===== src/rtl/pipe_ctrl_hazard_unit_pkg.sv =====
// Shared encodings for the pipelined TSC control/hazard unit: opcodes, control
// field codes, the halt FSM states and the decoded-instruction bundle.
package pipe_ctrl_hazard_unit_pkg;

  localparam logic [3:0] OPC_BNE   = 4'd0;
  localparam logic [3:0] OPC_BEQ   = 4'd1;
  localparam logic [3:0] OPC_BGZ   = 4'd2;
  localparam logic [3:0] OPC_BLZ   = 4'd3;
  localparam logic [3:0] OPC_ADI   = 4'd4;
  localparam logic [3:0] OPC_ORI   = 4'd5;
  localparam logic [3:0] OPC_LHI   = 4'd6;
  localparam logic [3:0] OPC_LWD   = 4'd7;
  localparam logic [3:0] OPC_SWD   = 4'd8;
  localparam logic [3:0] OPC_JMP   = 4'd9;
  localparam logic [3:0] OPC_JAL   = 4'd10;
  localparam logic [3:0] OPC_RTYPE = 4'd15;

  localparam logic [5:0] FUNC_ADD = 6'd0;
  localparam logic [5:0] FUNC_SUB = 6'd1;
  localparam logic [5:0] FUNC_AND = 6'd2;
  localparam logic [5:0] FUNC_ORR = 6'd3;
  localparam logic [5:0] FUNC_NOT = 6'd4;
  localparam logic [5:0] FUNC_TCP = 6'd5;
  localparam logic [5:0] FUNC_SHL = 6'd6;
  localparam logic [5:0] FUNC_SHR = 6'd7;
  localparam logic [5:0] FUNC_JPR = 6'd25;
  localparam logic [5:0] FUNC_JRL = 6'd26;
  localparam logic [5:0] FUNC_WWD = 6'd28;
  localparam logic [5:0] FUNC_HLT = 6'd29;

  localparam logic [1:0] REGDST_RT = 2'd0;
  localparam logic [1:0] REGDST_RD = 2'd1;
  localparam logic [1:0] REGDST_2  = 2'd2;

  localparam logic [1:0] ALUSRCB_REG  = 2'd0;
  localparam logic [1:0] ALUSRCB_IMM  = 2'd1;
  localparam logic [1:0] ALUSRCB_ZERO = 2'd2;

  localparam logic [1:0] REGWRITESRC_ALU = 2'd0;
  localparam logic [1:0] REGWRITESRC_MEM = 2'd1;
  localparam logic [1:0] REGWRITESRC_PC  = 2'd2;

  localparam logic [1:0] PCSRC_SEQ    = 2'd0;
  localparam logic [1:0] PCSRC_JUMP   = 2'd1;
  localparam logic [1:0] PCSRC_REG    = 2'd2;
  localparam logic [1:0] PCSRC_BRANCH = 2'd3;

  localparam logic [3:0] OP_ADD = 4'd0;
  localparam logic [3:0] OP_SUB = 4'd1;
  localparam logic [3:0] OP_AND = 4'd2;
  localparam logic [3:0] OP_ORR = 4'd3;
  localparam logic [3:0] OP_NOT = 4'd4;
  localparam logic [3:0] OP_TCP = 4'd5;
  localparam logic [3:0] OP_SHL = 4'd6;
  localparam logic [3:0] OP_SHR = 4'd7;
  localparam logic [3:0] OP_LHI = 4'd8;

  typedef enum logic [1:0] {
    HALT_RUN   = 2'd0,
    HALT_DRAIN = 2'd1,
    HALT_DONE  = 2'd2
  } haltState_t;

  typedef struct packed {
    logic       regWrite;
    logic [1:0] regDst;
    logic [1:0] aluSrcB;
    logic [3:0] aluOp;
    logic       memRead;
    logic       memWrite;
    logic [1:0] memToReg;
    logic [1:0] pcSource;
  } ctrlBundle_t;

  typedef struct packed {
    ctrlBundle_t ctrl;
    logic        usesRs;
    logic        usesRt;
    logic        isLoad;
    logic        isWwd;
    logic        isBranch;
    logic        isJump;
    logic        isHlt;
  } decode_t;

endpackage


===== src/rtl/pipe_ctrl_hazard_unit_if.sv =====
// Bus between the pipeline datapath (master) and the control/hazard unit (slave).
interface pipe_ctrl_hazard_unit_if #(
  parameter int NUM_REG_W  = 2,
  parameter int INST_CNT_W = 16
);
  import pipe_ctrl_hazard_unit_pkg::*;

  // id_valid qualifies the id_* fields; pc_en/ifid_en low means the datapath
  // must hold PC and IF/ID so the same instruction is presented next cycle.
  logic                  id_valid;
  logic [3:0]            id_opcode;
  logic [5:0]            id_func_code;
  logic [NUM_REG_W-1:0]  id_rs;
  logic [NUM_REG_W-1:0]  id_rt;
  logic [NUM_REG_W-1:0]  id_rd;
  logic                  ex_branch_taken;

  logic                  id_reg_write;
  logic [1:0]            id_reg_dst;
  logic [1:0]            id_alu_src_b;
  logic [3:0]            id_alu_op;
  logic                  id_mem_read;
  logic                  id_mem_write;
  logic [1:0]            id_mem_to_reg;
  logic [1:0]            id_pc_source;
  logic                  pc_en;
  logic                  ifid_en;
  logic                  ifid_flush;
  logic                  idex_bubble;
  logic                  output_active;
  logic                  is_halted;
  logic [INST_CNT_W-1:0] num_inst;
  haltState_t            dbg_state;

  modport master (
    output id_valid, id_opcode, id_func_code, id_rs, id_rt, id_rd, ex_branch_taken,
    input  id_reg_write, id_reg_dst, id_alu_src_b, id_alu_op, id_mem_read,
           id_mem_write, id_mem_to_reg, id_pc_source, pc_en, ifid_en, ifid_flush,
           idex_bubble, output_active, is_halted, num_inst, dbg_state
  );

  modport slave (
    input  id_valid, id_opcode, id_func_code, id_rs, id_rt, id_rd, ex_branch_taken,
    output id_reg_write, id_reg_dst, id_alu_src_b, id_alu_op, id_mem_read,
           id_mem_write, id_mem_to_reg, id_pc_source, pc_en, ifid_en, ifid_flush,
           idex_bubble, output_active, is_halted, num_inst, dbg_state
  );

endinterface


===== src/rtl/pipe_ctrl_hazard_unit_ctrl_decoder.sv =====
// Combinational TSC decode: opcode/func to control bundle plus source-use and
// instruction-class flags consumed by the hazard scoreboard.
module ctrl_decoder
  import pipe_ctrl_hazard_unit_pkg::*;
(
  input  logic [3:0] opcode,
  input  logic [5:0] funcCode,
  output decode_t    dec
);

  always_comb begin
    dec = '0;
    case (opcode)
      OPC_RTYPE: begin
        case (funcCode)
          FUNC_ADD, FUNC_SUB, FUNC_AND, FUNC_ORR,
          FUNC_NOT, FUNC_TCP, FUNC_SHL, FUNC_SHR: begin
            dec.ctrl.regWrite = 1'b1;
            dec.ctrl.regDst   = REGDST_RD;
            dec.ctrl.aluSrcB  = ALUSRCB_REG;
            dec.ctrl.aluOp    = {1'b0, funcCode[2:0]};
            dec.usesRs        = 1'b1;
            // Unary ops (NOT/TCP/SHL/SHR) ignore rt.
            dec.usesRt        = (funcCode[2] == 1'b0);
          end
          FUNC_JPR: begin
            dec.ctrl.pcSource = PCSRC_REG;
            dec.usesRs        = 1'b1;
            dec.isJump        = 1'b1;
          end
          FUNC_JRL: begin
            dec.ctrl.pcSource = PCSRC_REG;
            dec.ctrl.regWrite = 1'b1;
            dec.ctrl.regDst   = REGDST_2;
            dec.ctrl.memToReg = REGWRITESRC_PC;
            dec.usesRs        = 1'b1;
            dec.isJump        = 1'b1;
          end
          FUNC_WWD: begin
            dec.usesRs = 1'b1;
            dec.isWwd  = 1'b1;
          end
          FUNC_HLT: dec.isHlt = 1'b1;
          default: ;
        endcase
      end
      OPC_ADI, OPC_ORI, OPC_LHI: begin
        dec.ctrl.regWrite = 1'b1;
        dec.ctrl.regDst   = REGDST_RT;
        dec.ctrl.aluSrcB  = ALUSRCB_IMM;
        dec.ctrl.aluOp    = (opcode == OPC_ADI) ? OP_ADD :
                            (opcode == OPC_ORI) ? OP_ORR : OP_LHI;
        dec.usesRs        = (opcode != OPC_LHI);
      end
      OPC_LWD: begin
        dec.ctrl.regWrite = 1'b1;
        dec.ctrl.regDst   = REGDST_RT;
        dec.ctrl.aluSrcB  = ALUSRCB_IMM;
        dec.ctrl.aluOp    = OP_ADD;
        dec.ctrl.memRead  = 1'b1;
        dec.ctrl.memToReg = REGWRITESRC_MEM;
        dec.usesRs        = 1'b1;
        dec.isLoad        = 1'b1;
      end
      OPC_SWD: begin
        dec.ctrl.aluSrcB  = ALUSRCB_IMM;
        dec.ctrl.aluOp    = OP_ADD;
        dec.ctrl.memWrite = 1'b1;
        dec.usesRs        = 1'b1;
        dec.usesRt        = 1'b1;
      end
      OPC_BNE, OPC_BEQ, OPC_BGZ, OPC_BLZ: begin
        dec.ctrl.aluSrcB  = (opcode == OPC_BNE || opcode == OPC_BEQ) ? ALUSRCB_REG : ALUSRCB_ZERO;
        dec.ctrl.aluOp    = OP_SUB;
        dec.ctrl.pcSource = PCSRC_BRANCH;
        dec.usesRs        = 1'b1;
        dec.usesRt        = (opcode == OPC_BNE || opcode == OPC_BEQ);
        dec.isBranch      = 1'b1;
      end
      OPC_JMP: begin
        dec.ctrl.pcSource = PCSRC_JUMP;
        dec.isJump        = 1'b1;
      end
      OPC_JAL: begin
        dec.ctrl.pcSource = PCSRC_JUMP;
        dec.ctrl.regWrite = 1'b1;
        dec.ctrl.regDst   = REGDST_2;
        dec.ctrl.memToReg = REGWRITESRC_PC;
        dec.isJump        = 1'b1;
      end
      default: ;
    endcase
  end

endmodule


===== src/rtl/pipe_ctrl_hazard_unit.sv =====
// Pipelined control unit: decode, in-flight writer scoreboard, stall/flush/bubble
// generation, WB retirement counting and the HLT drain FSM.
module pipe_ctrl_hazard_unit
  import pipe_ctrl_hazard_unit_pkg::*;
#(
  parameter int NUM_REG_W  = 2,
  parameter int PIPE_DEPTH = 3,
  parameter int FORWARD_EN = 1,
  parameter int INST_CNT_W = 16
) (
  input logic               clk,
  input logic               reset,
  pipe_ctrl_hazard_unit_if.slave bus
);

  typedef struct packed {
    logic                 valid;
    logic                 regWrite;
    logic [NUM_REG_W-1:0] dst;
    logic                 isLoad;
    logic                 isWwd;
    logic                 isBranch;
  } sbEntry_t;

  decode_t               dec;
  sbEntry_t              sb [PIPE_DEPTH];
  haltState_t            state, stateNext;
  logic [NUM_REG_W-1:0]  idDst;
  logic [INST_CNT_W-1:0] numInst;
  logic                  rawHazard, anyValid;
  logic                  inRun, branchFlush, stall, hltTake, jumpTake, bubble, accept;
  ctrlBundle_t           ctrlOut;

  ctrl_decoder uDecoder (
    .opcode   (bus.id_opcode),
    .funcCode (bus.id_func_code),
    .dec      (dec)
  );

  always_comb begin
    case (dec.ctrl.regDst)
      REGDST_RD: idDst = bus.id_rd;
      REGDST_2:  idDst = NUM_REG_W'(2);
      default:   idDst = bus.id_rt;
    endcase
  end

  // The WB entry is never a hazard: the register file writes before it reads.
  always_comb begin
    rawHazard = 1'b0;
    for (int i = 0; i < PIPE_DEPTH - 1; i++) begin
      if ((FORWARD_EN == 0 || (i == 0 && sb[i].isLoad)) && sb[i].valid && sb[i].regWrite &&
          ((dec.usesRs && sb[i].dst == bus.id_rs) || (dec.usesRt && sb[i].dst == bus.id_rt)))
        rawHazard = 1'b1;
    end
    rawHazard = rawHazard && bus.id_valid;
  end

  always_comb begin
    anyValid = 1'b0;
    for (int i = 0; i < PIPE_DEPTH; i++) anyValid = anyValid | sb[i].valid;
  end

  // A taken branch in EX squashes whatever sits in ID, so it overrides stalls.
  assign inRun       = (state == HALT_RUN);
  assign branchFlush = inRun && sb[0].valid && sb[0].isBranch && bus.ex_branch_taken;
  assign stall       = inRun && rawHazard && !branchFlush;
  assign hltTake     = inRun && bus.id_valid && dec.isHlt && !branchFlush;
  assign jumpTake    = inRun && bus.id_valid && dec.isJump && !rawHazard && !branchFlush;
  assign bubble      = branchFlush || stall;
  assign accept      = inRun && bus.id_valid && !bubble && !dec.isHlt;
  assign ctrlOut     = (bus.id_valid && !bubble) ? dec.ctrl : '0;

  always_comb begin
    stateNext = state;
    case (state)
      HALT_RUN:   if (hltTake) stateNext = HALT_DRAIN;
      HALT_DRAIN: if (!anyValid) stateNext = HALT_DONE;
      HALT_DONE:  stateNext = HALT_DONE;
      default:    stateNext = HALT_RUN;
    endcase
  end

  always_ff @(posedge clk or posedge reset) begin
    if (reset) state <= HALT_RUN;
    else       state <= stateNext;
  end

  always_ff @(posedge clk or posedge reset) begin
    if (reset) begin
      for (int i = 0; i < PIPE_DEPTH; i++) sb[i] <= '0;
      numInst <= '0;
    end else begin
      sb[0] <= accept ? sbEntry_t'{1'b1, dec.ctrl.regWrite, idDst, dec.isLoad, dec.isWwd,
                                   dec.isBranch}
                      : '0;
      for (int i = 1; i < PIPE_DEPTH; i++) sb[i] <= sb[i-1];
      if (sb[PIPE_DEPTH-1].valid) numInst <= numInst + 1'b1;
    end
  end

  assign bus.id_reg_write  = ctrlOut.regWrite;
  assign bus.id_reg_dst    = ctrlOut.regDst;
  assign bus.id_alu_src_b  = ctrlOut.aluSrcB;
  assign bus.id_alu_op     = ctrlOut.aluOp;
  assign bus.id_mem_read   = ctrlOut.memRead;
  assign bus.id_mem_write  = ctrlOut.memWrite;
  assign bus.id_mem_to_reg = ctrlOut.memToReg;
  assign bus.id_pc_source  = ctrlOut.pcSource;
  assign bus.pc_en         = inRun && !stall && !hltTake;
  assign bus.ifid_en       = inRun && !stall && !hltTake;
  assign bus.ifid_flush    = branchFlush || jumpTake;
  assign bus.idex_bubble   = bubble;
  assign bus.output_active = sb[PIPE_DEPTH-1].valid && sb[PIPE_DEPTH-1].isWwd;
  assign bus.is_halted     = (state == HALT_DONE);
  assign bus.num_inst      = numInst;
  assign bus.dbg_state     = state;

endmodule


===== src/flat_wrapper.sv =====
// flat-port wrapper written by rule: the top's interface ports become plain ports
module pipe_ctrl_hazard_unit_flat import pipe_ctrl_hazard_unit_pkg::*;
#(
  parameter int NUM_REG_W  = 2,
  parameter int PIPE_DEPTH = 3,
  parameter int FORWARD_EN = 1,
  parameter int INST_CNT_W = 16
)
  (clk, reset, bus_id_valid, bus_id_opcode, bus_id_func_code, bus_id_rs, bus_id_rt, bus_id_rd, bus_ex_branch_taken, bus_id_reg_write, bus_id_reg_dst, bus_id_alu_src_b, bus_id_alu_op, bus_id_mem_read, bus_id_mem_write, bus_id_mem_to_reg, bus_id_pc_source, bus_pc_en, bus_ifid_en, bus_ifid_flush, bus_idex_bubble, bus_output_active, bus_is_halted, bus_num_inst, bus_dbg_state);
  pipe_ctrl_hazard_unit_if #(.NUM_REG_W(NUM_REG_W), .INST_CNT_W(INST_CNT_W)) bus_i ();
  input logic clk;
  input logic reset;
  input wire logic [$bits(bus_i.id_valid)-1:0] bus_id_valid;
  input wire logic [$bits(bus_i.id_opcode)-1:0] bus_id_opcode;
  input wire logic [$bits(bus_i.id_func_code)-1:0] bus_id_func_code;
  input wire logic [$bits(bus_i.id_rs)-1:0] bus_id_rs;
  input wire logic [$bits(bus_i.id_rt)-1:0] bus_id_rt;
  input wire logic [$bits(bus_i.id_rd)-1:0] bus_id_rd;
  input wire logic [$bits(bus_i.ex_branch_taken)-1:0] bus_ex_branch_taken;
  output wire logic [$bits(bus_i.id_reg_write)-1:0] bus_id_reg_write;
  output wire logic [$bits(bus_i.id_reg_dst)-1:0] bus_id_reg_dst;
  output wire logic [$bits(bus_i.id_alu_src_b)-1:0] bus_id_alu_src_b;
  output wire logic [$bits(bus_i.id_alu_op)-1:0] bus_id_alu_op;
  output wire logic [$bits(bus_i.id_mem_read)-1:0] bus_id_mem_read;
  output wire logic [$bits(bus_i.id_mem_write)-1:0] bus_id_mem_write;
  output wire logic [$bits(bus_i.id_mem_to_reg)-1:0] bus_id_mem_to_reg;
  output wire logic [$bits(bus_i.id_pc_source)-1:0] bus_id_pc_source;
  output wire logic [$bits(bus_i.pc_en)-1:0] bus_pc_en;
  output wire logic [$bits(bus_i.ifid_en)-1:0] bus_ifid_en;
  output wire logic [$bits(bus_i.ifid_flush)-1:0] bus_ifid_flush;
  output wire logic [$bits(bus_i.idex_bubble)-1:0] bus_idex_bubble;
  output wire logic [$bits(bus_i.output_active)-1:0] bus_output_active;
  output wire logic [$bits(bus_i.is_halted)-1:0] bus_is_halted;
  output wire logic [$bits(bus_i.num_inst)-1:0] bus_num_inst;
  output wire logic [$bits(bus_i.dbg_state)-1:0] bus_dbg_state;
  assign bus_i.id_valid = bus_id_valid;
  assign bus_i.id_opcode = bus_id_opcode;
  assign bus_i.id_func_code = bus_id_func_code;
  assign bus_i.id_rs = bus_id_rs;
  assign bus_i.id_rt = bus_id_rt;
  assign bus_i.id_rd = bus_id_rd;
  assign bus_i.ex_branch_taken = bus_ex_branch_taken;
  assign bus_id_reg_write = bus_i.id_reg_write;
  assign bus_id_reg_dst = bus_i.id_reg_dst;
  assign bus_id_alu_src_b = bus_i.id_alu_src_b;
  assign bus_id_alu_op = bus_i.id_alu_op;
  assign bus_id_mem_read = bus_i.id_mem_read;
  assign bus_id_mem_write = bus_i.id_mem_write;
  assign bus_id_mem_to_reg = bus_i.id_mem_to_reg;
  assign bus_id_pc_source = bus_i.id_pc_source;
  assign bus_pc_en = bus_i.pc_en;
  assign bus_ifid_en = bus_i.ifid_en;
  assign bus_ifid_flush = bus_i.ifid_flush;
  assign bus_idex_bubble = bus_i.idex_bubble;
  assign bus_output_active = bus_i.output_active;
  assign bus_is_halted = bus_i.is_halted;
  assign bus_num_inst = bus_i.num_inst;
  assign bus_dbg_state = bus_i.dbg_state;
  pipe_ctrl_hazard_unit #(.NUM_REG_W(NUM_REG_W), .PIPE_DEPTH(PIPE_DEPTH), .FORWARD_EN(FORWARD_EN), .INST_CNT_W(INST_CNT_W)) u_core (.clk(clk), .reset(reset), .bus(bus_i));
endmodule

===== config.mk =====
export PLATFORM = asap7
export DESIGN_NAME = pipe_ctrl_hazard_unit_flat
export DESIGN_NICKNAME = d
export VERILOG_FILES = /design/src/rtl/pipe_ctrl_hazard_unit_pkg.sv /design/src/rtl/pipe_ctrl_hazard_unit_if.sv /design/src/rtl/pipe_ctrl_hazard_unit_ctrl_decoder.sv /design/src/rtl/pipe_ctrl_hazard_unit.sv /design/src/flat_wrapper.sv
export SDC_FILE = /design/constraint.sdc
export NUM_CORES = 1
export LEC_CHECK = 0
export ABC_CLOCK_PERIOD_IN_PS = 370
export BUFFER_PORTS_ARGS = -buffer_cell BUFx2_ASAP7_75t_R
export CAP_MARGIN = 15
export CORE_ASPECT_RATIO = 1.4
export CORE_MARGIN = 1
export CORE_UTILIZATION = 29
export CORNER = BC
export DETAILED_ROUTE_END_ITERATION = 12
export REMOVE_ABC_BUFFERS = 1
export SYNTH_ARGS = -nofsm -noshare
export SYNTH_HDL_FRONTEND = slang
export SYNTH_HIERARCHICAL = 1
export SYNTH_MINIMUM_KEEP_SIZE = 0
export SYNTH_SLANG_ARGS = --single-unit

===== constraint.sdc =====
# times in ps, capacitances in fF
create_clock -name clk -period 370 [get_ports clk]
set_input_delay 18.5 -clock clk [delete_from_list [all_inputs] [get_ports clk]]
set_output_delay 18.5 -clock clk [all_outputs]
set_load 5 [all_outputs]

===== asap7_excerpts/config.mk =====
# Some lines of asap7/config.mk
# A value set with ?= is a default, which the design's own settings replace.
export DONT_USE_CELLS          = *x1p*_ASAP7* *xp*_ASAP7*
export DONT_USE_CELLS          += SDF* ICG*
export PLACE_DENSITY ?= 0.60
export MIN_ROUTING_LAYER       ?= M2
export MIN_CLK_ROUTING_LAYER   ?= M4
export MAX_ROUTING_LAYER       ?= M7

===== asap7_excerpts/tech.lef =====
# Some lines of asap7/lef/asap7_tech_1x_201209.lef
LAYER M1
  TYPE ROUTING ;
  DIRECTION VERTICAL ;
  PITCH 0.036 ;
  WIDTH 0.018 ;
END M1
LAYER M2
  TYPE ROUTING ;
  DIRECTION HORIZONTAL ;
  WIDTH 0.018 ;
  PITCH 0.045 0.036 ;
END M2
LAYER M3
  TYPE ROUTING ;
  DIRECTION VERTICAL ;
  PITCH 0.036 ;
  WIDTH 0.018 ;
END M3
LAYER M4
  TYPE ROUTING ;
  DIRECTION HORIZONTAL ;
  PITCH 0.048 ;
  WIDTH 0.024 ;
END M4
LAYER M5
  TYPE ROUTING ;
  DIRECTION VERTICAL ;
  PITCH 0.048 ;
  WIDTH 0.024 ;
END M5
LAYER M6
  TYPE ROUTING ;
  DIRECTION HORIZONTAL ;
  PITCH 0.064 ;
  WIDTH 0.032 ;
END M6
LAYER M7
  TYPE ROUTING ;
  DIRECTION VERTICAL ;
  PITCH 0.064 ;
  WIDTH 0.032 ;
  TYPE ROUTING ;
  DIRECTION VERTICAL ;
END M7
# Some lines of asap7/lef/asap7sc7p5t_28_R_1x_220121a.lef
SITE asap7sc7p5t
  CLASS CORE ;
  SIZE 0.054 BY 0.270 ;
END asap7sc7p5t

===== asap7_excerpts/setRC.tcl =====
# Some lines of asap7/setRC.tcl
# kohm/um and fF/um, for estimates until the routed wires are extracted.
set_layer_rc -layer M2 -resistance 4.62311E-02 -capacitance 1.84542E-01
set_layer_rc -layer M3 -resistance 3.63251E-02 -capacitance 1.53955E-01
set_layer_rc -layer M4 -resistance 2.03083E-02 -capacitance 1.89434E-01
set_layer_rc -layer M5 -resistance 1.93005E-02 -capacitance 1.71593E-01
set_layer_rc -layer M6 -resistance 1.18619E-02 -capacitance 1.76146E-01
set_layer_rc -layer M7 -resistance 1.25311E-02 -capacitance 1.47030E-01
set_wire_rc -signal -resistance 3.23151E-02 -capacitance 1.73323E-01
set_wire_rc -clock -resistance 5.13971E-02 -capacitance 1.44549E-01

===== asap7_excerpts/cells.lib =====
/* An excerpt, not the whole library; the values are those that the flow read. It holds, for a
   selection of cell families, the type with the most total area after synthesis of the first run.
   It also covers part of the worst setup path after layout of the first run. Some of that path's
   arcs have their delay table, in full. All files have the units and conditions of the first.
   Everything else is left out. */
/* asap7/lib/NLDM/asap7sc7p5t_INVBUF_RVT_FF_nldm_220122.lib.gz */
library (asap7sc7p5t_INVBUF_RVT_FF_nldm_211120) {
  delay_model : table_lookup;
  capacitive_load_unit (1,ff);
  leakage_power_unit : "1pW";
  time_unit : "1ps";
  voltage_unit : "1V";
  input_threshold_pct_fall : 50;
  input_threshold_pct_rise : 50;
  nom_temperature : 0;
  nom_voltage : 0.77;
  output_threshold_pct_fall : 50;
  output_threshold_pct_rise : 50;
  slew_lower_threshold_pct_fall : 10;
  slew_lower_threshold_pct_rise : 10;
  slew_upper_threshold_pct_fall : 90;
  slew_upper_threshold_pct_rise : 90;
  operating_conditions (PVT_0P77V_0C) {
    process : 1;
    temperature : 0;
    voltage : 0.77;
  }
  cell (INVx1_ASAP7_75t_R) {
    area : 0.04374;
    leakage_power () {
      value : 32.6162;
    }
    pin (Y) {
      direction : output;
      function : "!A";
    }
    pin (A) {
      direction : input;
      capacitance : 0.683716;
    }
  }
}
/* asap7/lib/NLDM/asap7sc7p5t_OA_RVT_FF_nldm_211120.lib.gz */
library (asap7sc7p5t_OA_RVT_FF_nldm_211120) {
  lu_table_template (delay_template_7x7_x1) {
    variable_1 : input_net_transition;
    variable_2 : total_output_net_capacitance;
  }
  cell (OA211x2_ASAP7_75t_R) {
    area : 0.11664;
    leakage_power () {
      value : 109.87;
    }
    pin (Y) {
      direction : output;
      function : "(A1 * B * C) + (A2 * B * C)";
    }
    pin (A1) {
      direction : input;
      capacitance : 0.541166;
    }
    pin (A2) {
      direction : input;
      capacitance : 0.570419;
    }
    pin (B) {
      direction : input;
      capacitance : 0.437017;
    }
    pin (C) {
      direction : input;
      capacitance : 0.447261;
    }
  }
  cell (OA21x2_ASAP7_75t_R) {
    area : 0.10206;
    pin (Y) {
      direction : output;
      function : "(A1 * B) + (A2 * B)";
      timing () {
        related_pin : "A2";
        timing_sense : positive_unate;
        timing_type : combinational;
        cell_fall (delay_template_7x7_x1) {
          index_1 ("5, 10, 20, 40, 80, 160, 320");
          index_2 ("1.44, 2.88, 5.76, 11.52, 23.04, 46.08, 92.16");
          values ( \
            "16.8908, 19.3758, 23.4994, 30.7403, 44.3639, 71.1847, 124.669", \
            "18.2879, 20.7219, 24.8418, 32.0861, 45.7278, 72.5619, 126.048", \
            "21.2878, 23.7336, 27.8441, 35.063, 48.6815, 75.5031, 128.989", \
            "25.9783, 28.526, 32.736, 40.0696, 53.6931, 80.4713, 133.941", \
            "32.7493, 35.4234, 39.6951, 47.078, 60.8561, 87.7316, 141.215", \
            "42.1868, 45.1017, 49.6483, 57.189, 70.8879, 97.8209, 151.503", \
            "55.9443, 59.1944, 64.178, 72.1613, 86.1501, 112.922, 166.247" \
          );
        }
      }
    }
    pin (A1) {
      direction : input;
      capacitance : 0.618357;
    }
    pin (A2) {
      direction : input;
      capacitance : 0.64849;
    }
    pin (B) {
      direction : input;
      capacitance : 0.636321;
    }
  }
}
/* asap7/lib/NLDM/asap7sc7p5t_SIMPLE_RVT_FF_nldm_211120.lib.gz */
library (asap7sc7p5t_SIMPLE_RVT_FF_nldm_250407) {
  lu_table_template (delay_template_7x7) {
    variable_1 : input_net_transition;
    variable_2 : total_output_net_capacitance;
  }
  cell (AND2x2_ASAP7_75t_R) {
    area : 0.08748;
    cell_leakage_power : 91.3895;
    leakage_power () {
      value : 91.3895;
    }
    pin (Y) {
      direction : output;
      function : "(A * B)";
    }
    pin (A) {
      direction : input;
      capacitance : 0.565527;
    }
    pin (B) {
      direction : input;
      capacitance : 0.577011;
    }
  }
  cell (OR3x2_ASAP7_75t_R) {
    area : 0.10206;
    pin (Y) {
      direction : output;
      function : "(A) + (B) + (C)";
      timing () {
        related_pin : "A";
        timing_sense : positive_unate;
        timing_type : combinational;
        cell_rise (delay_template_7x7) {
          index_1 ("5, 10, 20, 40, 80, 160, 320");
          index_2 ("1.44, 2.88, 5.76, 11.52, 23.04, 46.08, 92.16");
          values ( \
            "11.5711, 13.8041, 17.8328, 25.5448, 40.7966, 71.2202, 131.998", \
            "13.1069, 15.3376, 19.3755, 27.0958, 42.3512, 72.772, 133.566", \
            "15.565, 17.8274, 21.8826, 29.6151, 44.8788, 75.2988, 136.074", \
            "18.7271, 21.0299, 25.1213, 32.9186, 48.2068, 78.6313, 139.419", \
            "22.5837, 24.9762, 29.1036, 36.8674, 52.1864, 82.6465, 143.432", \
            "26.7691, 29.453, 33.7136, 41.4997, 56.7175, 87.1643, 148.024", \
            "30.0019, 33.0991, 37.8644, 45.7909, 61.0472, 91.5001, 152.307" \
          );
        }
      }
    }
    pin (A) {
      direction : input;
      capacitance : 0.654571;
    }
    pin (B) {
      direction : input;
      capacitance : 0.613134;
    }
    pin (C) {
      direction : input;
      capacitance : 0.643408;
    }
  }
  cell (XNOR2x2_ASAP7_75t_R) {
    area : 0.16038;
    cell_leakage_power : 154.365;
    leakage_power () {
      value : 154.365;
    }
    pin (Y) {
      direction : output;
      function : "(A * B) + (!A * !B)";
    }
    pin (A) {
      direction : input;
      capacitance : 1.08224;
    }
    pin (B) {
      direction : input;
      capacitance : 1.01434;
    }
  }
}
/* asap7/lib/NLDM/asap7sc7p5t_SEQ_RVT_FF_nldm_220123.lib */
library (asap7sc7p5t_SEQ_RVT_FF_nldm_220123) {
  cell (DFFASRHQNx1_ASAP7_75t_R) {
    area : 0.37908;
    leakage_power () {
      value : 190.671;
    }
    pin (QN) {
      direction : output;
      function : "IQN";
    }
    pin (CLK) {
      direction : input;
      capacitance : 0.503152;
    }
    pin (D) {
      direction : input;
      capacitance : 0.623429;
    }
    pin (RESETN) {
      direction : input;
      capacitance : 0.802909;
    }
    pin (SETN) {
      direction : input;
      capacitance : 1.16446;
    }
    ff (IQN,IQNN) {
      clear : "!SETN";
      clocked_on : "CLK";
      next_state : "!D";
      preset : "!RESETN";
    }
  }
}

# Word level (Yosys, flattened, before mapping)
# Index checks and enable logic that the tools add are counted.
# op_classes
n_addsub	1
n_eq_ne	31
mux	31
bitwise	3
n_reduce_logical	46
# op_table
cell	n
$eq A6 B3 Y1 const B	4
$eq A6 B5 Y1 const B	4
$pmux W6 S4	1
$logic_and A1 B1 Y1	23
$pmux W2 S3	3
$add A16 B1 Y16 const B	1
$eq A4 B3 Y1 const B	4
$eq A4 B4 Y1 const B	4
$mux W15	1
$eq A6 B2 Y1 const B	2
$mux W1	11
$reduce_or A11 Y1	1
$mux W2	5
$pmux W3 S3	1
$eq A4 B2 Y1 const B	2
$mux W4	2
$reduce_or A4 Y1	2
$reduce_or A8 Y1	1
$mux W7	1
$eq A6 B1 Y1 const B	1
$logic_not A1 Y1	6
$logic_not A6 Y1	1
$pmux W1 S3	2
$pmux W3 S2	1
other kinds (18)	28
# word_totals
ff_bits	29
in_bits	20
out_inout_bits	39

# Logic depth before layout (Yosys ltp)
# Gate-level depths: netlist of the first run.
# logic_depth
depth_word	16
ltp_mapped	11
mapped_depth_nobuf	8

# By module
# The synthesis of the first run kept the hierarchy.
# by_module_without_submodules
module	n_inst	cells_each	area_per_inst_um2
pipe_ctrl_hazard_unit	1	159	23.649
ctrl_decoder	1	46	4.389

# Worst setup path after synthesis of the first run
# Ideal clock, no wire load.
# synth_path
path_kind	input to output
start	input bus_id_opcode[0]
end	output bus_id_alu_op[0]
arrival_ps	223.4
required_ps	351.5
setup_slack_ps	128.1
stages	9
n_path_buf	1
path_cell_list	AND3x1 AND5x2 AND4x2 OR3x2 INVx1 OA33x2 OA21x2 BUFx2 OA211x2
# synth_lines
element	line	text
start: declaration	flat_wrapper.sv:14	input wire logic [$bits(bus_i.id_opcode)-1:0] bus_id_opcode;
end: declaration	flat_wrapper.sv:23	output wire logic [$bits(bus_i.id_alu_op)-1:0] bus_id_alu_op;

# Use of the excerpt's cells after synthesis of the first run
# synth_cells_by_type
cell	n	area_um2
DFFASRHQNx1	29	10.993
OA211x2	18	2.100
INVx1	41	1.793
XNOR2x2	11	1.764
AND2x2	14	1.225
OA21x2	4	0.408
OR3x2	1	0.102
types not in the excerpt (26)	87	9.652
total	205	28.037

# Slew, load and delay along the final worst setup path of the first run
# Loads are pin plus wire capacitance. Wire resistance can move a delay away from a plain table lookup.
# layout_launch
path_kind	input to output
input_arrival_ps	18.5
# layout_arcs
cell	arc	edge_in_out	wire_delay_in_ps	in_slew_ps	load_fF	arc_delay_ps	t_out_ps
BUFx2	A to Y	rise to rise	0.0	0.1	5.40	16.7	35.3
AND3x1	C to Y	rise to rise	1.2	20.2	1.76	22.6	59.0
AND5x2	E to Y	rise to rise	0.1	15.3	3.39	33.6	92.7
AND4x2	D to Y	rise to rise	0.2	17.8	1.38	27.6	120.5
OR3x2	A to Y	rise to rise	0.1	11.5	1.41	13.4	134.0
INVx1	A to Y	rise to fall	0.1	7.3	0.62	5.0	139.1
OA33x2	A1 to Y	fall to fall	0.0	5.3	1.50	29.7	168.7
OA21x2	A2 to Y	fall to fall	0.1	12.1	11.85	31.2	200.1
OA211x2	A2 to Y	fall to fall	3.8	38.1	0.76	30.4	234.3
BUFx2	A to Y	fall to fall	0.1	9.4	5.31	20.0	254.3
# layout_path_end
arrival_ps	254.8
required_ps	351.5
setup_slack_ps	96.7

==> metrics.md, run 1 <==
| Metric | Value |
|---|---|
| Setup Skew | `2.25 ps` |
| XOR/XNOR Fraction of Synth Area | `13.4%` |
| Final Hold Fails | `0` |
| Fill cells | `between 500 and 600` |
| Number of global-route vias before repair | `approximately 2000` |
| Slew HR | `between 40% and 50%` |
| Register bit total from synthesis | `29` |
| Comb pwr share | `around 35%` |
| DIE HEIGHT | `between 10 and 15 um` |
| H-Tree Level Count | `2` |
| Hold path startpoint | `bus_id_rt[0]` |
| Residual DRC | `0` |
| Worst r2r src | `u_core/sb[6]` |
| R2R depth | `4` |
| M2 Usage GRT | `between 10% and 20%` |
| Most common cell after layout, fill and taps aside | `BUFx2` |
| Mapped Area | `roughly 28 um^2` |
| Inst Count DP | `around 360` |
| Power Total | `367 uW` |
| Io pins | `slightly below 60` |
| CTS Buf Count | `5` |
| Post-synthesis simple-gate area fraction | `around 20%` |
| Post-synth cell types | `33` |
| M4 Use GR | `2.88%` |
| Setup violators final | `0` |
| Achievable frequency | `3660 MHz` |
| DPL Wire Length | `roughly 460 um` |
| Most frequent cells in the layout | `BUFx2, INVx1, DFFASRHQNx1, TIEHIx1, OA211x2` |
| Cell Count, Final, Fillers Out | `371` |
| Starting Density | `29.9%` |
| Clk Latency, worst-skew pair | `41 ps` |
| Vias per cell | `5.62` |
| Warnings, synthesis | `34` |
| Number of max-cap violations | `0` |
| Worst hold slack | `5.07 ps` |
| Reg area | `around 11 um^2` |
| GR peak layer | `M2` |
| Setup crit start kind | `input port` |
| Pin count of the biggest net entering global routing | `30` |
| Tightest Pin Transition | `between 150 and 200 ps` |
| FP Rows | `42` |
| Lkg Pwr | `0.0198 uW` |
| Reg clk slew, reported paths | `between 10 and 15 ps` |
| Sink Count | `29` |
| Sequential fraction of the synthesis area | `between 30 and 40%` |
| Grt M3 use | `around a tenth` |
| Drt total wl | `about 570 um` |
| Status | `completed` |
| Worst EP arrival | `255 ps` |
| Compound-gate portion of the synthesized area | `16.7%` |
| Critical setup path kind | `input port to output pin` |
| Number of port buffers | `58` |
| Chip width | `roughly 10 um` |
| Antenna-violating nets left | `0` |
| RSZ-0062 raised after global routing | `false` |
| Worst min path class | `input port to register` |
| Drt pass-1 iters | `2` |
| Crit. End Element | `output pin` |
| Wire length on M3 | `276 um` |
| Core ar. | `around 94 um^2` |
| Critical Path RT | `approximately 350 ps` |
| Mean Syn Cell Area | `0.137 um^2` |
| Crit path from | `bus_id_opcode[0]` |
| DRT M2 WL | `roughly 220 um` |
| M4 wire len | `just over 60 um` |
| Post-cts gate resize count | `0` |
| Net count, final | `about 300` |
| Final worst path period share | `between 70% and 80%` |
| Post-CTS Setup Inserts | `0` |
| Reg-to-reg endpoint | `u_core/bus.num_inst[13]` |
| Fin crit period | `approximately 270 ps` |
| CP Max Fanout | `16` |
| Drt initial violations | `32` |
| Mapped Cells | `around 210` |
| Layout area overhead | `28.2%` |
| Gr ovfl total | `0` |
| Adder-cell share of the synthesized area | `0%` |
| Hold Path Sink | `u_core/sb[17]` |
| Via count | `2086` |
| Fraction of final layout cells sized beyond drive strength 1 | `between 40% and 50%` |
| Global-route wire length before repair | `930 um` |
| Pwr dens | `roughly 10000 nW/um^2` |
| Reg power frac | `33.5%` |
| Final TNS setup | `0 ps` |
| Global-route usage over all layers | `around 5.2%` |
| Clock Path Buffers | `2` |
| Final instance area | `about 36 um^2` |
| Post-DP Area | `34.8 um^2` |
| Sw Pwr | `130 uW` |
| Clock power frac | `between 30% and 40%` |
| Final slew viol count | `0` |
| Die ar. | `between 100 and 150 um^2` |
| Diodes inserted | `0` |
| Root buf cell | `BUFx4` |
| Power Internal | `237 uW` |
| Largest family of logic cells by synthesized area | `simple AND/OR/NAND/NOR gates` |
| Net switching fraction of the power | `35.3%` |
| Worst R2R Setup Slack | `143 ps` |
| Peak supply drop | `3250 uV` |
| Hold path depth | `4` |
| Wirelength per Cell | `1.55 um` |
| CTS tree | `built` |
| Multi-input logic area | `14.0 um^2` |
| Gp weighted congestion | `roughly 0.55` |
-- timing repair --
item,in CTS,in global routing
hold buffers,0,1
setup endpoints to repair,0,0
hold endpoints to repair,0,1
-- Yosys cell counts, drive strengths merged --
library cell | n | area share [%]
INV | 42 | 6.6
DFFASRHQN | 29 | 39
OA211 | 18 | 7.5
XNOR2 | 15 | 8.8
AND2 | 14 | 4.4
BUF | 13 | 4.0
OR3 | 9 | 3.3
XOR2 | 8 | 4.6
AND3 | 7 | 2.2
AND4 | 6 | 2.3
AO21 | 5 | 1.6
OAI21 | 5 | 2.1
OR2 | 5 | 1.6
OR4 | 5 | 2.0
NOR2 | 4 | 1.2
OA21 | 4 | 1.5
OR5 | 3 | 1.2
AO22 | 2 | 0.94
AO32 | 2 | 0.83
AO33 | 2 | 1.0
AOI21 | 2 | 0.83
NAND2 | 2 | 0.62
AND5 | 1 | 1.0
OA33 | 1 | 0.52
TIEHI | 1 | 0.16
-- cell type report --
class	instances	area share, %
multi-input combinational	120	39.0
timing repair buffer	59	12.0
clock buffer	7	2.72
tap	84	6.81
clock inverter	1	0.243
inverter	42	5.15
tie	29	3.53
sequential	29	30.6
-- cell families after synthesis --
group,Yosys count
simple gates,56
buf+inv,55
compound gates,41
flops,29
xor+xnor,23
other cells,1
-- worst max-delay path: stages --
cell and delay [ps]:
BUFx2 17, AND3x1 23, AND5x2 34, AND4x2 28, OR3x2 13, INVx1 5, OA33x2 30, OA21x2 31
OA211x2 30, BUFx2 20
-- flip-flops by register name (all words and copies together), names as in the netlist --
register / cells
u_core/sb: 11
u_core/bus.num_inst: 16
u_core/bus.dbg_state: 2
-- worst max path at each step --
stage,to,slack (ps)
6_report,bus_id_alu_src_b[0],97
5_1_grt,bus_id_reg_dst[1],92
4_1_cts,bus_id_reg_write,99
3_5_place_dp,bus_id_reg_write,99
3_3_place_gp,bus_id_reg_write,100
2_1_floorplan,bus_id_alu_op[0],141
-- stage by stage --
stage	util, %	setup WS (ps)
after global placement	37.2	100
after CTS	38.3	99.0
after global routing	38.4	91.7
after detailed placement	37.2	98.9
after floorplan	-	141
final	38.4	96.7
-- per-layer routing --
| layer | share of wire (%) | up-vias |
|---|---|---|
| M1 | - | 809 |
| M7 | 0 | - |
| M6 | 0 | 0 |
| M2 | 38 | 1152 |
| M3 | 48 | 104 |
| M5 | 3.0 | 0 |
| M4 | 11 | 21 |
-- power by group through the flow --
stage,combinational [uW],clock (uW),sequential (uW)
after detailed placement,130,0,126
after floorplan,98.5,0,123
after global placement,130,0,125
final,130,114,123
after global routing,136,121,125
after CTS,131,117,123
(Power assumes the default switching activity.)
==> inputs of run 2 (changes only) <==
Settings changed: ABC_CLOCK_PERIOD_IN_PS 370 to 245.
Clock period 370 ps to 245 ps, I/O delays scaled along.
==> run 2 against run 1 <==
Sequential power is 47% higher; via count up 2.8%; highest routed layer unchanged; count of clock-buffer cells in the layout did not move; final area increased by 5.4%; utilization grew 2.1 points; global-route usage up 0.24 points.
==> metrics.md, run 2 (synthesis gave the netlist of run 1 again) <==
| Metric | Value |
|---|---|
| Chip width | `10.3 um (unchanged)` |
| Tightest Pin Transition | `175 ps (-3.64 ps)` |
| Status | `completed` |
| Largest register FFs | `16 (unchanged)` |
| Root buf cell | `BUFx4` |
| Reg clk slew, reported paths | `14 ps (about the same)` |
| Clock Path Buffers | `2 (unchanged)` |
| CTS tree | `built` |
| Io pins | `59 (unchanged)` |
| Number of max-cap violations | `0 (unchanged)` |
| Vias per cell | `5.46 (-2.9%)` |
| Worst min path class | `input port to register` |
| Final worst path period share | `between 90% and 100%` |
| Most frequent cells in the layout | `BUFx2, INVx1, BUFx3, DFFASRHQNx1, TIEHIx1` |
| Clk Latency, worst-skew pair | `40 ps (about the same)` |
| Most common cell after layout, fill and taps aside | `BUFx2` |
| Worst path max stage delay | `32 ps (-2 ps)` |
| Total stage count of the critical path | `10 (unchanged)` |
| Gp weighted congestion | `0.555 (+1.0%)` |
| Residual DRC | `0 (unchanged)` |
| Drt total wl | `599 um (+4.4%)` |
| Final TNS setup | `0 ps (unchanged)` |
| Number of port buffers | `58 (unchanged)` |
| Via count | `2145 (+2.8%)` |
| Power Total | `533 uW (+45%)` |
| Final instance area | `37.9 um^2 (+5.4%)` |
| Die ar. | `141 um^2 (unchanged)` |
| Slew HR | `45.4% (+1.1 points)` |
| Wire length on M3 | `290 um (+5.1%)` |
| Fin crit period | `between 200 and 250 ps` |
| DIE HEIGHT | `13.6 um (unchanged)` |
| Wirelength per Cell | `1.52 um (-1.5%)` |
| Fraction of final layout cells sized beyond drive strength 1 | `53.1% (+3.6 points)` |
| Setup violators final | `0 (unchanged)` |
| Slowest-stage cell, CP | `OA33x2` |
| Drt pass-1 iters | `3 (+1)` |
| Gr ovfl total | `0 (unchanged)` |
| H-Tree Level Count | `2 (unchanged)` |
| Final Hold Fails | `0 (unchanged)` |
| Post-DP Area | `36.3 um^2 (+4.3%)` |
| Drt initial violations | `47 (+47%)` |
| Setup crit start kind | `input port` |
| Power Internal | `338 uW (+43%)` |
| Pin count of the biggest net entering global routing | `30 (unchanged)` |
| RSZ-0062 raised after global routing | `false` |
| Global-route usage over all layers | `5.45% (+0.24 points)` |
| Delay-heaviest family, CP | `simple AND/OR/NAND/NOR gates` |
| Number of global-route vias before repair | `2138 (+10%)` |
| Pwr dens | `14100 nW/um^2 (+38%)` |
| CTS Buf Count | `5 (unchanged)` |
| M4 wire len | `60 um (-1.6%)` |
| R2R depth | `4 (unchanged)` |
| DPL Wire Length | `478 um (+4.3%)` |
| Net switching fraction of the power | `36.5% (+1.2 points)` |
| FP Rows | `42 (unchanged)` |
| Fill cells | `514 (-0.39%)` |
| Lkg Pwr | `0.0217 uW (+9.8%)` |
| Worst hold slack | `3.04 ps (-2.04 ps)` |
| Crit. End Element | `output pin` |
| Sink Count | `29 (unchanged)` |
| Hold path depth | `5 (+1)` |
| Comb pwr share | `40.6% (+5.2 points)` |
| Layout area overhead | `35.2%` |
| Sw Pwr | `194 uW (+50%)` |
| Reg power frac | `34.0% (+0.5 points)` |
| Setup Skew | `2.12 ps (-0.129 ps)` |
| Worst EP arrival | `225 ps (-30 ps)` |
| Global-route wire length before repair | `997 um (+7.2%)` |
| Final slew viol count | `0 (unchanged)` |
| DRT M2 WL | `226 um (+3.2%)` |
| Achievable frequency | `between 4000 and 5000 MHz` |
| Peak supply drop | `5010 uV (+54%)` |
| CP Max Fanout | `8 (-8)` |
| Antenna-violating nets left | `0 (unchanged)` |
| CP bufs+invs | `3 (unchanged)` |
| Critical setup path kind | `input port to output pin` |
| Net count, final | `328 (+7.2%)` |
| Core ar. | `93.7 um^2 (unchanged)` |
| Clock power frac | `25.4% (-5.7 points)` |
| Critical Path RT | `233 ps (-119 ps)` |
| Diodes inserted | `0 (unchanged)` |
| Sequence of cells on the critical path | `BUFx2, AND3x1, AND5x2, AND4x2, OR3x2, INVx1, OA33x2, OA21x2, OA211x2, BUFx3` |
| Starting Density | `29.9% (unchanged)` |
run 2: cell count changes in the layout (fill, tap and decap cells not counted), sizes merged:
| cell | change |
|---|---|
| BUF | +21 |
| OA21 | +1 |
run 2: power groups by stage:
stage          registers, uW  logic (uW)  clock network, uW
2_1_floorplan            186         149                  0
3_3_place_gp             184         212                  0
3_5_place_dp             185         213                  0
4_1_cts                  182         216                139
5_1_grt                  184         226                145
6_report                 181         217                135
run 2: per-stage QoR:
stage	setup WS, ps	util (%)	std cells
after floorplan	28.4	-	220
after global placement	-4.25	38.7	379
after detailed placement	-5.92	38.7	379
after CTS	1.42	40.0	391
after global routing	3.10	40.4	393
final	7.73	40.4	393
run 2: area by class of cell:
class                   instances  area [um^2]  area share [%]
clock buffers                   7        0.758            2.00
clock inverters                 1       0.0729           0.192
inverters                      42         1.85            4.89
multi-input cells             121         14.1            37.3
flip-flops and latches         29         11.0            29.0
well taps                      84         2.45            6.46
tie cells                      29         1.27            3.35
repair buffers                 80         6.37            16.8
run 2: repair_timing:
action / 4_1_cts / 5_1_grt
gates cloned: 1 / 0
pin swaps: 0 / 2
gates resized for setup: 0 / 17
hold buffers: 2 / 1
endpoints found under the hold margin: 2 / 1
endpoints found under the setup margin: 16 / 16
setup buffers: 1 / 1
run 2: worst paths after layout:
| check | start | end | slack, ps |
|---|---|---|---|
| max | bus_id_opcode[3] | bus_id_pc_source[1] | 8 |
| min | bus_id_rd[0] | u_core/sb[17] | 3 |
| max reg2reg | u_core/bus.num_inst[1] | u_core/bus.num_inst[13] | 25 |
| min reg2reg | u_core/sb[8] | u_core/sb[1] | 32 |
| max in group asynchronous | reset | u_core/sb[19] | 203 |
| min in group asynchronous | reset | u_core/bus.num_inst[9] | 17 |
run 2: layer usage:
metal / global-route usage (%) / vias to the layer above / part of all wire (%)
M7: 0 / - / 0
M6: 0 / 0 / 0
M5: 1.93 / 0 / 3.5
M4: 2.85 / 21 / 10
M3: 10.9 / 120 / 48
M2: 11.0 / 1150 / 38
M1: - / 854 / -
run 2: worst reg2reg max path: stages, from the launching register on:
cell         delay, ps
DFFASRHQNx1         52
OR5x1               45
OR5x1               55
OR3x1               32
XNOR2x2             22
==> inputs of run 3 (changes only) <==
Settings changed: ABC_CLOCK_PERIOD_IN_PS 245 to default, CORE_UTILIZATION 29 to 45, PLACE_DENSITY from default to 0.73.
==> run 3 against run 2 <==
Sequential cell count did not move; global-route usage grew 1.4 points; first-iteration DRC count rose by 49%; largest power group unchanged.
==> metrics.md, run 3 (synthesis gave the netlist of run 1 again) <==
| Metric | Value |
|---|---|
| Global-route wire length before repair | `859 um (-14%)` |
| Via count | `2138 (-0.33%)` |
| Most frequent cells in the layout | `BUFx2, INVx1, DFFASRHQNx1, TIEHIx1, OA211x2` |
| Number of global-route vias before repair | `2081 (-2.7%)` |
| Peak supply drop | `2450 uV (-51%)` |
| Root buf cell | `BUFx2` |
| Tightest Pin Transition | `179 ps (+3.77 ps)` |
| Residual DRC | `0 (unchanged)` |
| Achievable frequency | `4170 MHz (-1.0%)` |
| Die ar. | `98.3 um^2 (-30%)` |
| Net count, final | `320 (-2.4%)` |
| Core ar. | `61.0 um^2 (-35%)` |
| DIE HEIGHT | `11.3 um (-17%)` |
| Layout area overhead | `29.4%` |
| Global-route usage over all layers | `6.84% (+1.4 points)` |
| Setup crit start kind | `input port` |
| Most common cell after layout, fill and taps aside | `BUFx2` |
| Final instance area | `36.3 um^2 (-4.3%)` |
| Worst hold slack | `2.36 ps (-0.676 ps)` |
| Fraction of final layout cells sized beyond drive strength 1 | `51.7% (-1.4 points)` |
| Reg clk slew, reported paths | `19 ps (+5 ps)` |
| RSZ-0062 raised after global routing | `false` |
| Slew HR | `44.2% (-1.2 points)` |
| Worst EP arrival | `228 ps (+2 ps)` |
| Fin crit period | `240 ps (+2.48 ps)` |
| CTS Buf Count | `5 (unchanged)` |
| Final slew viol count | `0 (unchanged)` |
| Critical setup path kind | `input port to output pin` |
| DPL Wire Length | `427 um (-11%)` |
| Fill cells | `366 (-29%)` |
| Power Total | `498 uW (-6.5%)` |
| Lkg Pwr | `0.0204 uW (-5.9%)` |
| Util after Layout | `59.5% (+19 points)` |
| CTS tree | `built` |
| Drt total wl | `537 um (-10%)` |
| Antenna-violating nets left | `0 (unchanged)` |
| Status | `completed` |
| CP Max Fanout | `8 (unchanged)` |
| Wirelength per Cell | `1.46 um (-4.3%)` |
| Pwr dens | `13700 nW/um^2 (-2.3%)` |
| Starting Density | `46.0% (+16 points)` |
| Sink Count | `29 (unchanged)` |
| FP Rows | `34 (-19%)` |
| Final Hold Fails | `0 (unchanged)` |
| Inst Count DP | `358 (-5.5%)` |
| Clk Latency, worst-skew pair | `35 ps (-5 ps)` |
| Drt pass-1 iters | `3 (unchanged)` |
| Io pins | `59 (unchanged)` |
| Pin count of the biggest net entering global routing | `30 (unchanged)` |
| Crit. End Element | `output pin` |
| Gr ovfl total | `0 (unchanged)` |
| Setup violators final | `0 (unchanged)` |
| Worst min path class | `input port to register` |
| Diodes inserted | `0 (unchanged)` |
| Largest register FFs | `16 (unchanged)` |
| Gp weighted congestion | `0.569 (+2.6%)` |
| Number of port buffers | `58 (unchanged)` |
| Chip width | `8.67 um (-16%)` |
| Post-DP Area | `35.4 um^2 (-2.5%)` |
| Number of max-cap violations | `0 (unchanged)` |
| Final worst path period share | `97.9% (+1.0 points)` |
| Cell Count, Final, Fillers Out | `368 (-6.4%)` |
| Vias per cell | `5.81 (+6.4%)` |
| Post-cts gate resize count | `0 (unchanged)` |
| Critical Path RT | `233 ps (about the same)` |
| Clock Path Buffers | `2 (unchanged)` |
| Setup Skew | `2.70 ps (+0.584 ps)` |
| Drt initial violations | `70 (+49%)` |
| H-Tree Level Count | `2 (unchanged)` |
run 3: cell types whose count changed in the layout (fill, tap and decap cells not counted):
cell and delta:
BUFx3 -21, BUFx2 +19, BUFx4 -5, BUFx4f -1, INVx3 -1
run 3: report_power, final:
part | total [uW] | switching (uW) | internal [uW]
Sequential | 181 | 23.0 | 158
Clock | 107 | 56.1 | 50.8
Combinational | 211 | 109 | 102
run 3: path summary, 6_finish.rpt:
| check | start | end | slack (ps) | cells past startpoint |
|---|---|---|---|---|
| setup / recovery | bus_id_opcode[0] | bus_id_alu_op[2] | 5 | 10 |
| hold / removal | bus_id_rt[0] | u_core/sb[17] | 2 | 4 |
| setup reg to reg | u_core/bus.num_inst[1] | u_core/bus.num_inst[15] | 23 | 4 |
| hold reg to reg | u_core/sb[8] | u_core/sb[1] | 29 | 1 |
| max in group asynchronous | reset | u_core/sb[14] | 197 | 2 |
| min in group asynchronous | reset | u_core/bus.num_inst[14] | 19 | 2 |
run 3: worst max-delay path: stages:
cell and delay, ps:
BUFx2 11, AND3x1 21, AND5x2 32, AND4x2 27, OR3x2 13, INVx1 5
OA33x2 32, OA21x2 25, OA211x2 25, BUFx2 20
run 3: timing repair:
| item | 4_1_cts | 5_1_grt |
|---|---|---|
| endpoints found under the setup margin | 15 | 0 |
| hold buffers | 1 | 0 |
| hold endpoints to repair | 1 | 0 |
| setup buffers | 1 | 0 |
run 3: cell type report:
type	count	area, um^2	share of cell area [%]
tap	68	1.98	5.47
inverter	42	1.85	5.10
clock buffer	7	0.612	1.69
multi-input combinational	121	14.1	38.9
timing repair buffer	72	5.44	15.0
sequential	29	11.0	30.3
tie	29	1.27	3.50
run 3: per-layer routing:
| layer | vias to the layer above | track usage, % | routed length (um) |
|---|---|---|---|
| M1 | 838 | - | - |
| M2 | 1143 | 11.9 | 180 |
| M5 | 0 | 3.67 | 32 |
| M6 | 0 | 0 | 0 |
| M4 | 29 | 2.66 | 45 |
| M3 | 128 | 15.1 | 278 |
| M7 | - | 0 | 0 |
run 3: through the flow:
| stage | setup TNS (ps) | setup slack (ps) |
|---|---|---|
| 3_3_place_gp | -18.1 | -2.03 |
| 3_5_place_dp | -36.6 | -3.19 |
| 2_1_floorplan | 0 | 28.4 |
| 4_1_cts | 0 | 6.33 |
| 5_1_grt | 0 | 0.997 |
| 6_report | 0 | 5.25 |
